`src/rtl/ddr100_rd_cal.sv`:
```
// ddr100_rd_cal -- read-capture calibration controller for one DDR100 DQ lane.
//
// On an accepted cal_start the block walks the one-hot capture select rsel
// across all NSEL positions. At each position it waits SETTLE cycles for the
// capture window pipeline to refill. It then issues TRIES known-pattern reads
// and compares every returned {p1,p0} beat against PATTERN. The per-position
// results go into pass_map. Finally rsel is parked at the centre of the
// longest contiguous passing window, scanning from low to high index with no
// wrap-around. If nothing passed, rsel returns to its pre-calibration value
// and cal_fail is set.
//
// Ports:
//   clk100m    in   PHY core clock, rising edge
//   phy_rst_n  in   asynchronous active-low reset
//   cal_start  in   start pulse, ignored while cal_busy
//   cal_busy   out  calibration in progress
//   cal_done   out  one-cycle end-of-calibration pulse
//   cal_fail   out  sticky: last calibration found no passing position
//   rd_req     out  read request to the command sequencer
//   rd_ack     in   read request accepted
//   rd_valid   in   rdata_p0/rdata_p1 carry a beat this cycle
//   rdata_p0   in   captured read data, phase 0
//   rdata_p1   in   captured read data, phase 1
//   rsel       out  one-hot capture select to the DQ lane
//   pass_map   out  per-position pass result of the last calibration
//   sel_idx    out  binary index of the set rsel bit
//   dbg_state  out  current FSM state, for observation only
//
// Handshake: rd_req is a level request. It stays high until the cycle in
// which rd_ack is sampled high, and it is low from the next cycle on. The
// requester never withdraws a request early, except on its own timeout. Data
// beats are accepted only in the DATA state, one beat per cycle with rd_valid
// high. The lane has no back-pressure.

module ddr100_rd_cal #(
  parameter int                 NSEL    = 12,
  parameter int                 BURST   = 4,
  parameter logic [2*BURST-1:0] PATTERN = 8'b0110_1001,
  parameter int                 TRIES   = 2,
  parameter int                 SETTLE  = 3,
  parameter int                 TMO     = 255
) (
  input  logic            clk100m,
  input  logic            phy_rst_n,
  input  logic            cal_start,
  output logic            cal_busy,
  output logic            cal_done,
  output logic            cal_fail,
  output logic            rd_req,
  input  logic            rd_ack,
  input  logic            rd_valid,
  input  logic            rdata_p0,
  input  logic            rdata_p1,
  output logic [NSEL-1:0] rsel,
  output logic [NSEL-1:0] pass_map,
  output logic [3:0]      sel_idx,
  output logic [3:0]      dbg_state
);

  localparam int IW = 4;
  localparam int PW = IW + 1;
  localparam int TW = $clog2(TMO + 1);
  localparam int BW = $clog2(BURST + 1);
  localparam int KW = $clog2(BURST);
  localparam int SW = $clog2(SETTLE + 1);
  localparam int RW = $clog2(TRIES + 1);

  localparam logic [IW-1:0] RST_IDX     = IW'(6);
  localparam logic [IW-1:0] IDX_LAST    = IW'(NSEL - 1);
  localparam logic [PW-1:0] PICK_END    = PW'(NSEL);
  localparam logic [TW-1:0] TMO_LAST    = TW'(TMO - 1);
  localparam logic [BW-1:0] BEAT_LAST   = BW'(BURST - 1);
  localparam logic [SW-1:0] SETTLE_LAST = SW'(SETTLE - 1);
  localparam logic [RW-1:0] TRY_LAST    = RW'(TRIES - 1);

  typedef enum logic [3:0] {
    S_IDLE, S_SET, S_WAIT, S_REQ, S_DATA, S_EVAL, S_NEXT, S_PICK, S_DONE
  } state_t;

  state_t          state, state_nxt;
  logic [IW-1:0]   idx;
  logic [NSEL-1:0] prev_sel;
  logic [IW-1:0]   prev_idx;
  logic [RW-1:0]   try_cnt;
  logic            err;
  logic [SW-1:0]   wait_cnt;
  logic [TW-1:0]   tmo_cnt;
  logic [BW-1:0]   beat_cnt;
  logic [PW-1:0]   pick_i;
  logic [IW-1:0]   run_start, run_len, best_start, best_len;

  logic [1:0]      beat_exp;
  logic            tmo_last, data_last, pick_bit;
  logic [IW-1:0]   cur_start, cur_len, centre;

  function automatic logic [NSEL-1:0] onehot(input logic [IW-1:0] i);
    return {{(NSEL-1){1'b0}}, 1'b1} << i;
  endfunction

  always_comb begin
    beat_exp  = PATTERN[{beat_cnt[KW-1:0], 1'b0} +: 2];
    tmo_last  = (tmo_cnt == TMO_LAST);
    data_last = rd_valid && (beat_cnt == BEAT_LAST);
    pick_bit  = pass_map[pick_i[IW-1:0]];
    // A run starts at the current scan position when no run is open.
    cur_start = (run_len == '0) ? pick_i[IW-1:0] : run_start;
    cur_len   = run_len + IW'(1);
    centre    = best_start + ((best_len - IW'(1)) >> 1);
  end

  // State register.
  always_ff @(posedge clk100m or negedge phy_rst_n) begin
    if (!phy_rst_n) state <= S_IDLE;
    else            state <= state_nxt;
  end

  // Next state and state-decoded outputs.
  always_comb begin
    state_nxt = state;
    rd_req    = 1'b0;
    cal_busy  = 1'b1;
    cal_done  = 1'b0;
    case (state)
      S_IDLE: begin
        cal_busy = 1'b0;
        if (cal_start) state_nxt = S_SET;
      end
      S_SET:  state_nxt = S_WAIT;
      S_WAIT: if (wait_cnt == SETTLE_LAST) state_nxt = S_REQ;
      S_REQ: begin
        rd_req = 1'b1;
        if (rd_ack)        state_nxt = S_DATA;
        else if (tmo_last) state_nxt = S_EVAL;
      end
      S_DATA: if (data_last || tmo_last) state_nxt = S_EVAL;
      S_EVAL: begin
        if (err || try_cnt == TRY_LAST) state_nxt = S_NEXT;
        else                            state_nxt = S_WAIT;
      end
      S_NEXT: state_nxt = (idx == IDX_LAST) ? S_PICK : S_SET;
      S_PICK: if (pick_i == PICK_END) state_nxt = S_DONE;
      S_DONE: begin
        cal_busy  = 1'b0;
        cal_done  = 1'b1;
        state_nxt = S_IDLE;
      end
      default: state_nxt = S_IDLE;
    endcase
  end

  assign dbg_state = state;

  // Datapath: select, counters, pass map and window search.
  always_ff @(posedge clk100m or negedge phy_rst_n) begin
    if (!phy_rst_n) begin
      rsel       <= onehot(RST_IDX);
      sel_idx    <= RST_IDX;
      pass_map   <= '0;
      cal_fail   <= 1'b0;
      idx        <= '0;
      prev_sel   <= '0;
      prev_idx   <= '0;
      try_cnt    <= '0;
      err        <= 1'b0;
      wait_cnt   <= '0;
      tmo_cnt    <= '0;
      beat_cnt   <= '0;
      pick_i     <= '0;
      run_start  <= '0;
      run_len    <= '0;
      best_start <= '0;
      best_len   <= '0;
    end else begin
      case (state)
        S_IDLE: begin
          if (cal_start) begin
            prev_sel <= rsel;
            prev_idx <= sel_idx;
            pass_map <= '0;
            cal_fail <= 1'b0;
            idx      <= '0;
          end
        end
        S_SET: begin
          rsel     <= onehot(idx);
          sel_idx  <= idx;
          try_cnt  <= '0;
          err      <= 1'b0;
          wait_cnt <= '0;
        end
        S_WAIT: begin
          wait_cnt <= wait_cnt + SW'(1);
          tmo_cnt  <= '0;
        end
        S_REQ: begin
          tmo_cnt  <= tmo_cnt + TW'(1);
          beat_cnt <= '0;
          if (!rd_ack && tmo_last) err <= 1'b1;
        end
        S_DATA: begin
          tmo_cnt <= tmo_cnt + TW'(1);
          if (rd_valid) begin
            beat_cnt <= beat_cnt + BW'(1);
            if ({rdata_p1, rdata_p0} != beat_exp) err <= 1'b1;
          end
          // The timeout only counts when the burst did not complete this cycle.
          if (tmo_last && !data_last) err <= 1'b1;
        end
        S_EVAL: begin
          wait_cnt <= '0;
          if (err) begin
            pass_map[idx] <= 1'b0;
          end else begin
            try_cnt <= try_cnt + RW'(1);
            if (try_cnt == TRY_LAST) pass_map[idx] <= 1'b1;
          end
        end
        S_NEXT: begin
          if (idx != IDX_LAST) idx <= idx + IW'(1);
          pick_i     <= '0;
          run_start  <= '0;
          run_len    <= '0;
          best_start <= '0;
          best_len   <= '0;
        end
        S_PICK: begin
          if (pick_i != PICK_END) begin
            pick_i <= pick_i + PW'(1);
            if (pick_bit) begin
              run_start <= cur_start;
              run_len   <= cur_len;
              // Strictly longer only, so the earliest of equal runs wins.
              if (cur_len > best_len) begin
                best_start <= cur_start;
                best_len   <= cur_len;
              end
            end else begin
              run_len <= '0;
            end
          end else if (best_len != '0) begin
            rsel    <= onehot(centre);
            sel_idx <= centre;
          end else begin
            cal_fail <= 1'b1;
            rsel     <= prev_sel;
            sel_idx  <= prev_idx;
          end
        end
        default: ;
      endcase
    end
  end

endmodule
```
`config.mk`:
```
export PLATFORM = asap7
export DESIGN_NAME = ddr100_rd_cal
export DESIGN_NICKNAME = d
export VERILOG_FILES = /design/src/rtl/ddr100_rd_cal.sv
export SDC_FILE = /design/constraint.sdc
export NUM_CORES = 1
export LEC_CHECK = 0
export BUFFER_PORTS_ARGS = -buffer_cell BUFx2_ASAP7_75t_R
export CORE_MARGIN = 1
export CORE_UTILIZATION = 65
export CORNER = TC
export CTS_CLUSTER_SIZE = 12
export DETAILED_ROUTE_END_ITERATION = 7
export PLACE_DENSITY = 0.87
export SLEW_MARGIN = 10
export SYNTH_ARGS = -nofsm -noshare
export SYNTH_HDL_FRONTEND = slang
export SYNTH_SLANG_ARGS = --single-unit
```
`constraint.sdc`:
```
# times in ps, capacitances in fF
create_clock -name clk100m -period 950 [get_ports clk100m]
set_clock_uncertainty 10 [all_clocks]
set_input_delay 47.5 -clock clk100m [delete_from_list [all_inputs] [get_ports clk100m]]
set_output_delay 47.5 -clock clk100m [all_outputs]
set_load 0.5 [all_outputs]
```
==> flow_metrics.py, run 1 <==
metrics = {
    "outcome": {
        "status": "finished, final reports clean",
    },
    "sta": {
        "worstMarginPinSlew_ps": 182,
        "hold_violations": 0,
        "min_period_ps": 458,
        "rsz0062_at_grt": "false",
        "finalCritPeriodShare": 0.482,
        "tns_ps": 0,
        "fmax_mhz": 2180,
        "setup_violations": 0,
        "slew_viol_final": 0,
        "slew-limit-headroom": 0.431,
    },
    "clock_network": {
        "clock_path_buffers": 2,
        "h-tree-depth": 3,
        "postCtsResizedCells": 0,
        "ctsRootBufferMaster": "BUFx4",
        "cts_sinks": 90,
        "clkLatencyLatePin_ps": 67,
        "tritoncts": "built",
        "path_clk_slew_ps": 28,
        "cts_inserted_buffers": 9,
    },
    "cells_and_area": {
        "final_cell_mix": "DFFASRHQNx1, TIEHIx1, INVx1",
        "drive_above_1_share": 0.283,
        "multi_input_area_um2": 38.4,
        "postLayoutCoreUtil": 0.740,
        "final_nets": 675,
        "fin_area_um2": 87.2,
        "ff_latch_area_um2": 34.1,
        "diodes": 0,
        "fill_cells": 567,
        "syn_to_final_growth_pct": 11.3,
    },
    "global_routing": {
        "overflow": 0,
        "grt_pass1_wl_mm": 2.45,
        "grt_util_all_layers": 0.112,
        "grt_max_degree": 53,
        "grt_pass1_vias": 4937,
    },
    "job": {
        "max_cap_violations": 0,
    },
    "synthesis": {
        "ys.flop_type": "DFFASRHQNx1",
        "synthXorXnorAreaFrac": 0.0348,
        "synth.cell_area_um2": 78.3,
        "synth-async-reset-ratio": 1.00,
        "synth_compound_area_frac": 0.255,
        "avgSynthCellArea_um2": 0.142,
        "synth_comb_area_leader": "compound AO/OA/AOI/OAI gates",
        "synth-simple-area-share": 0.194,
        "ys_seq_area_frac": 0.436,
        "synthAdderAreaFrac": 0.00689,
        "ys_types": 41,
        "synth_seq_cells": 90,
        "synth_cells": 552,
        "yosys_warnings": 1,
    },
    "worst_setup_path": {
        "crit_cells": 9,
        "cp_slowest_stage_delay_ps": 90,
        "critPathTopFamily": "adder cells",
        "cp-end-kind": "flip-flop",
        "crit_type": "reg -> reg",
        "r2r_start": "best_len[1]",
        "crit_chain": "AND2x2, XNOR2x2, FAx1, FAx1, INVx1, OR4x1, OR3x1, OA211x2, AOI21x1",
        "required_ps": 987,
        "r2r-end": "rsel[0]",
        "path_max_fanout": 7,
        "reg2reg_depth": 9,
        "critPathSlowestCell": "DFFASRHQNx1",
        "critPathBufInv": 1,
        "critPathLaunch": "best_len[1]",
        "start_kind": "flip-flop",
        "crit_end": "rsel[0]",
        "worstPathArrival_ps": 495,
        "regToRegSetupSlack_ps": 492,
        "crit_path_frequent_cell": "FAx1",
    },
    "routing": {
        "m4_length_um": 154,
        "wl_m3_um": 779,
        "vias_per_cell": 7.56,
        "first_pass_iters": 4,
        "wire_per_inst_um": 1.99,
        "drt_iter0_drc": 234,
        "ant_nets": 0,
        "drt-total-wl_mm": 1.50,
        "drc": 0,
        "vias": 5681,
        "m2_length_um": 522,
    },
    "hold_path": {
        "min_path_type": "in -> reg",
    },
    "power_and_ir_drop": {
        "p_per_area_mw_per_mm2": 6890,
        "ir_drop_mv": 3.37,
        "p_leak_nw": 60.4,
    },
    "placed_design": {
        "finalWeightedCongestion": 0.583,
        "portBuffers": 42,
        "dpl-instance-area_um2": 85.1,
        "dp_hpwl_mm": 1.09,
    },
    "die": {
        "die_x_um": 13.0,
        "die-area_um2": 168,
        "start_util": 0.665,
        "design.core.area_um2": 118,
        "rows": 40,
        "fp.dieH_um": 13.0,
        "pin_count": 43,
    },
}
==> routing by layer <==
metal | global-route usage | up-vias | share of wire
M7 | 0 | - | 0
M3 | 0.229 | 422 | 0.52
M6 | 0 | 0 | 0
M1 | - | 2060 | -
M5 | 0.0309 | 0 | 0.028
M4 | 0.0239 | 45 | 0.10
M2 | 0.269 | 3154 | 0.35
==> cell type report <==
| cell class | instances | area share |
|---|---|---|
| multi-input combinational | 361 | 0.441 |
| sequential | 90 | 0.391 |
| tie | 90 | 0.0452 |
| timing repair buffer | 47 | 0.0398 |
| inverter | 67 | 0.0345 |
| tap | 80 | 0.0268 |
| clock buffer | 12 | 0.0176 |
| clock inverter | 4 | 0.00418 |
==> synthesized netlist by cell type (9+ instances only) <==
cell	count	area share
AO21x1	38	0.042
OR4x1	19	0.025
AND2x2	20	0.022
NOR2x1	11	0.012
XOR2x2	9	0.018
OA21x2	42	0.055
OA211x2	27	0.040
DFFASRHQNx1	90	0.44
OR3x1	29	0.032
OR2x2	10	0.011
AOI22x1	10	0.019
OAI22x1	12	0.022
INVx1	63	0.035
OAI21x1	22	0.033
BUFx2	25	0.023
AND3x1	15	0.017
NAND2x1	45	0.050
==> how the worst min path moves through the flow <==
stage | from | end | slack, ps | cells past startpoint
after floorplan | phy_rst_n | rsel[6] | 11 | 0
final | rd_ack | dbg_state[0] | 2 | 4
after CTS | rd_ack | dbg_state[0] | 3 | 4
after global placement | rsel[11] | rsel[11] | 48 | 1
after global routing | rd_ack | dbg_state[0] | 2 | 4
after detailed placement | rsel[8] | rsel[8] | 47 | 1
==> state kept, by name, summed over array words and instances (netlist names), 5 cells and up <==
name	cells
pass_map	12
pick_i	5
prev_sel	12
rsel	12
tmo_cnt	8
==> repair_timing <==
action,CTS,global route
endpoints found under the hold margin,35,0
setup buffers,0,0
hold buffers,3,0
==> through the flow <==
stage	cells	worst slack [ps]	hold WS [ps]	total power, mW
5_1_grt	751	484	1.70	0.623
6_report	751	492	2.44	0.601
3_3_place_gp	732	507	47.5	0.521
4_1_cts	751	497	2.66	0.599
3_5_place_dp	732	496	47.3	0.528
2_1_floorplan	641	529	10.8	0.483
==> report_power, final <==
part           switching (mW)  internal, mW  total [mW]
logic                   0.166         0.152       0.318
clock network          0.0399        0.0326      0.0725
registers              0.0527         0.158       0.210
total                   0.259         0.342       0.601
==> worst register-to-register path, stage by stage, from the launching register on <==
cell         delay [ps]
DFFASRHQNx1          90
AND2x2               34
XNOR2x2              40
FAx1                 32
FAx1                 89
INVx1                18
OR4x1                44
OR3x1                32
OA211x2              38
AOI21x1              13
==> cells by family after synthesis <==
kind of cell / Yosys count
other cells: 1
fa+ha+maj: 3
flops: 90
simple gates: 165
xor+xnor: 17
compound gates: 176
buf+inv: 100
Power figures use the tool's default switching activity.
==> run 2, diff against run 1 <==
--- a/config.mk
+++ b/config.mk
@@ -7,11 +7,11 @@
 export LEC_CHECK = 0
 export BUFFER_PORTS_ARGS = -buffer_cell BUFx2_ASAP7_75t_R
 export CORE_MARGIN = 1
-export CORE_UTILIZATION = 65
+export CORE_UTILIZATION = 61
 export CORNER = TC
 export CTS_CLUSTER_SIZE = 12
 export DETAILED_ROUTE_END_ITERATION = 7
-export PLACE_DENSITY = 0.87
+export PLACE_DENSITY = 0.82
 export SLEW_MARGIN = 10
 export SYNTH_ARGS = -nofsm -noshare
 export SYNTH_HDL_FRONTEND = slang
==> constraint.sdc (replaced) <==
# times in ps, capacitances in fF
create_clock -name clk100m -period 450 [get_ports clk100m]
set_clock_uncertainty 10 [all_clocks]
set_input_delay 22.5 -clock clk100m [delete_from_list [all_inputs] [get_ports clk100m]]
set_output_delay 22.5 -clock clk100m [all_outputs]
set_load 0.5 [all_outputs]
==> run 2 against run 1 <==
  * Final cell count up 2.8%
  * Largest cell class unchanged
  * First-iteration DRC count down 45%
  * Critical path depth down 3
  * Combinational power up 120%
  * Core utilization down 2.9 points
  * Flip-flop and latch count unchanged
==> flow_metrics.py, run 2 (synthesized netlist as in run 1, its figures left out) <==
metrics = {
    "routing": {
        "drt_iter0_drc": 128,
        "first_pass_iters": 4,
        "drc": 0,
        "wire_per_inst_um": 2.05,
        "drt-total-wl_mm": 1.58,
        "ant_nets": 0,
        "vias_per_cell": 7.65,
        "vias": 5906,
    },
    "global_routing": {
        "grt_pass1_vias": 5195,
        "m4_usage": 0.0244,
        "overflow": 0,
        "use_m2": 0.255,
        "use_m3": 0.231,
        "grt_max_degree": 47,
        "grt_pass1_wl_mm": 2.57,
        "grt_util_all_layers": 0.110,
        "busiest_layer": "M2",
    },
    "sta": {
        "fmax_mhz": 2430,
        "worstMarginPinSlew_ps": 192,
        "slew-limit-headroom": 0.399,
        "finalCritPeriodShare": 0.915,
        "tns_ps": 0,
        "slew_viol_final": 0,
        "rsz0062_at_grt": "false",
        "hold_violations": 0,
        "min_period_ps": 412,
        "setup_violations": 0,
    },
    "clock_network": {
        "cts_setup_buffers": 0,
        "clock_path_buffers": 2,
        "h-tree-depth": 3,
        "cts_inserted_buffers": 9,
        "tritoncts": "built",
        "clkLatencyLatePin_ps": 65,
        "ctsRootBufferMaster": "BUFx4",
        "cts_sinks": 90,
        "postCtsResizedCells": 0,
        "path_clk_slew_ps": 25,
    },
    "cells_and_area": {
        "syn_to_final_growth_pct": 13.3,
        "final_nets": 695,
        "instances_no_fill": 772,
        "multi_input_area_um2": 38.4,
        "drive_above_1_share": 0.303,
        "reg.largest.list": "pass_map (12), prev_sel (12), rsel (12)",
        "diodes": 0,
        "fill_cells": 632,
        "ff_latch_area_um2": 34.1,
        "final_cell_mix": "DFFASRHQNx1, TIEHIx1, INVx1",
    },
    "hold_path": {
        "min_path_type": "in -> reg",
    },
    "worst_setup_path": {
        "worstPathArrival_ps": 449,
        "cp-end-kind": "flip-flop",
        "required_ps": 487,
        "start_kind": "flip-flop",
        "path_max_fanout": 12,
        "crit_type": "reg -> reg",
    },
    "placed_design": {
        "dp_hpwl_mm": 1.14,
        "finalWeightedCongestion": 0.569,
        "portBuffers": 42,
        "dp_cells": 744,
    },
    "die": {
        "die-area_um2": 178,
        "die_x_um": 13.3,
        "fp.dieH_um": 13.3,
        "pin_count": 43,
        "rows": 41,
        "design.core.area_um2": 125,
        "start_util": 0.627,
    },
    "outcome": {
        "status": "finished, final reports clean",
    },
    "job": {
        "max_cap_violations": 0,
    },
    "power_and_ir_drop": {
        "p_per_area_mw_per_mm2": 14500,
        "ir_drop_mv": 8.31,
        "p_leak_nw": 62.5,
        "power.total_mw": 1.29,
    },
}
==> run 2: cell count changes in the layout (fill, tap and decap cells not counted) <==
cell / delta
BUFx2: +11
BUFx3: +9
BUFx8: +3
BUFx10: -2
BUFx6f: +1
INVx3: -1
INVx5: -1
INVx6: -1
==> run 2: final timing paths <==
kind | start | endpoint | slack, ps | depth (start not counted)
worst min register to register | rsel[2] | rsel[2] | 46 | 1
worst max register to register | pick_i[0] | best_start[0] | 38 | 6
min in group asynchronous | phy_rst_n | sel_idx[2] | 16 | 6
worst max-delay path | pick_i[0] | best_start[0] | 38 | 6
worst min-delay path | rdata_p1 | err | 9 | 5
max in group asynchronous | phy_rst_n | idx[3] | 301 | 7
==> run 2: critical path, cell delays in order, from the launching register on <==
cell and delay, ps:
DFFASRHQNx1 103, INVx1 42, AND3x1 24, AO32x1 35, OR4x1 74, AOI22x1 65
OA21x2 37
==> run 2: metal layers <==
| metal | routed length (µm) | vias to the layer above | share of wire |
|---|---|---|---|
| M1 | - | 2099 | - |
| M7 | 0 | - | 0 |
| M5 | 39 | 0 | 0.025 |
| M3 | 839 | 453 | 0.53 |
| M4 | 179 | 42 | 0.11 |
| M2 | 522 | 3312 | 0.33 |
| M6 | 0 | 0 | 0 |
==> run 2: stage by stage <==
stage / hold slack, ps / area (µm²) / setup WS (ps) / utilization
final: 9.12 / 88.8 / 38.1 / 0.711
after CTS: 6.92 / 88.8 / 43.2 / 0.711
after global routing: 6.89 / 88.8 / 28.7 / 0.711
after global placement: 46.7 / 86.1 / 49.3 / 0.689
after detailed placement: 46.5 / 86.1 / 45.1 / 0.689
after floorplan: -14.2 / 82.2 / 29.2 / -
==> run 2: cell type report <==
cell class / instances / share of cell area
Inverter: 67 / 0.0338
Clock inverter: 1 / 0.000821
Tap cell: 82 / 0.0269
Multi-Input combinational cell: 361 / 0.433
Timing Repair Buffer: 67 / 0.0578
Clock buffer: 14 / 0.0194
Sequential cell: 90 / 0.384
Tie cell: 90 / 0.0443
==> run 2: what timing repair did <==
| action | in CTS | in global routing |
|---|---|---|
| hold buffers | 13 | 0 |
| hold endpoints to repair | 61 | 0 |
| endpoints found under the setup margin | 0 | 0 |
==> run 2: report_power, final <==
group / internal [mW] / switching [mW]
registers: 0.333 / 0.0994
logic: 0.341 / 0.371
clock network: 0.0706 / 0.0766
total: 0.744 / 0.547
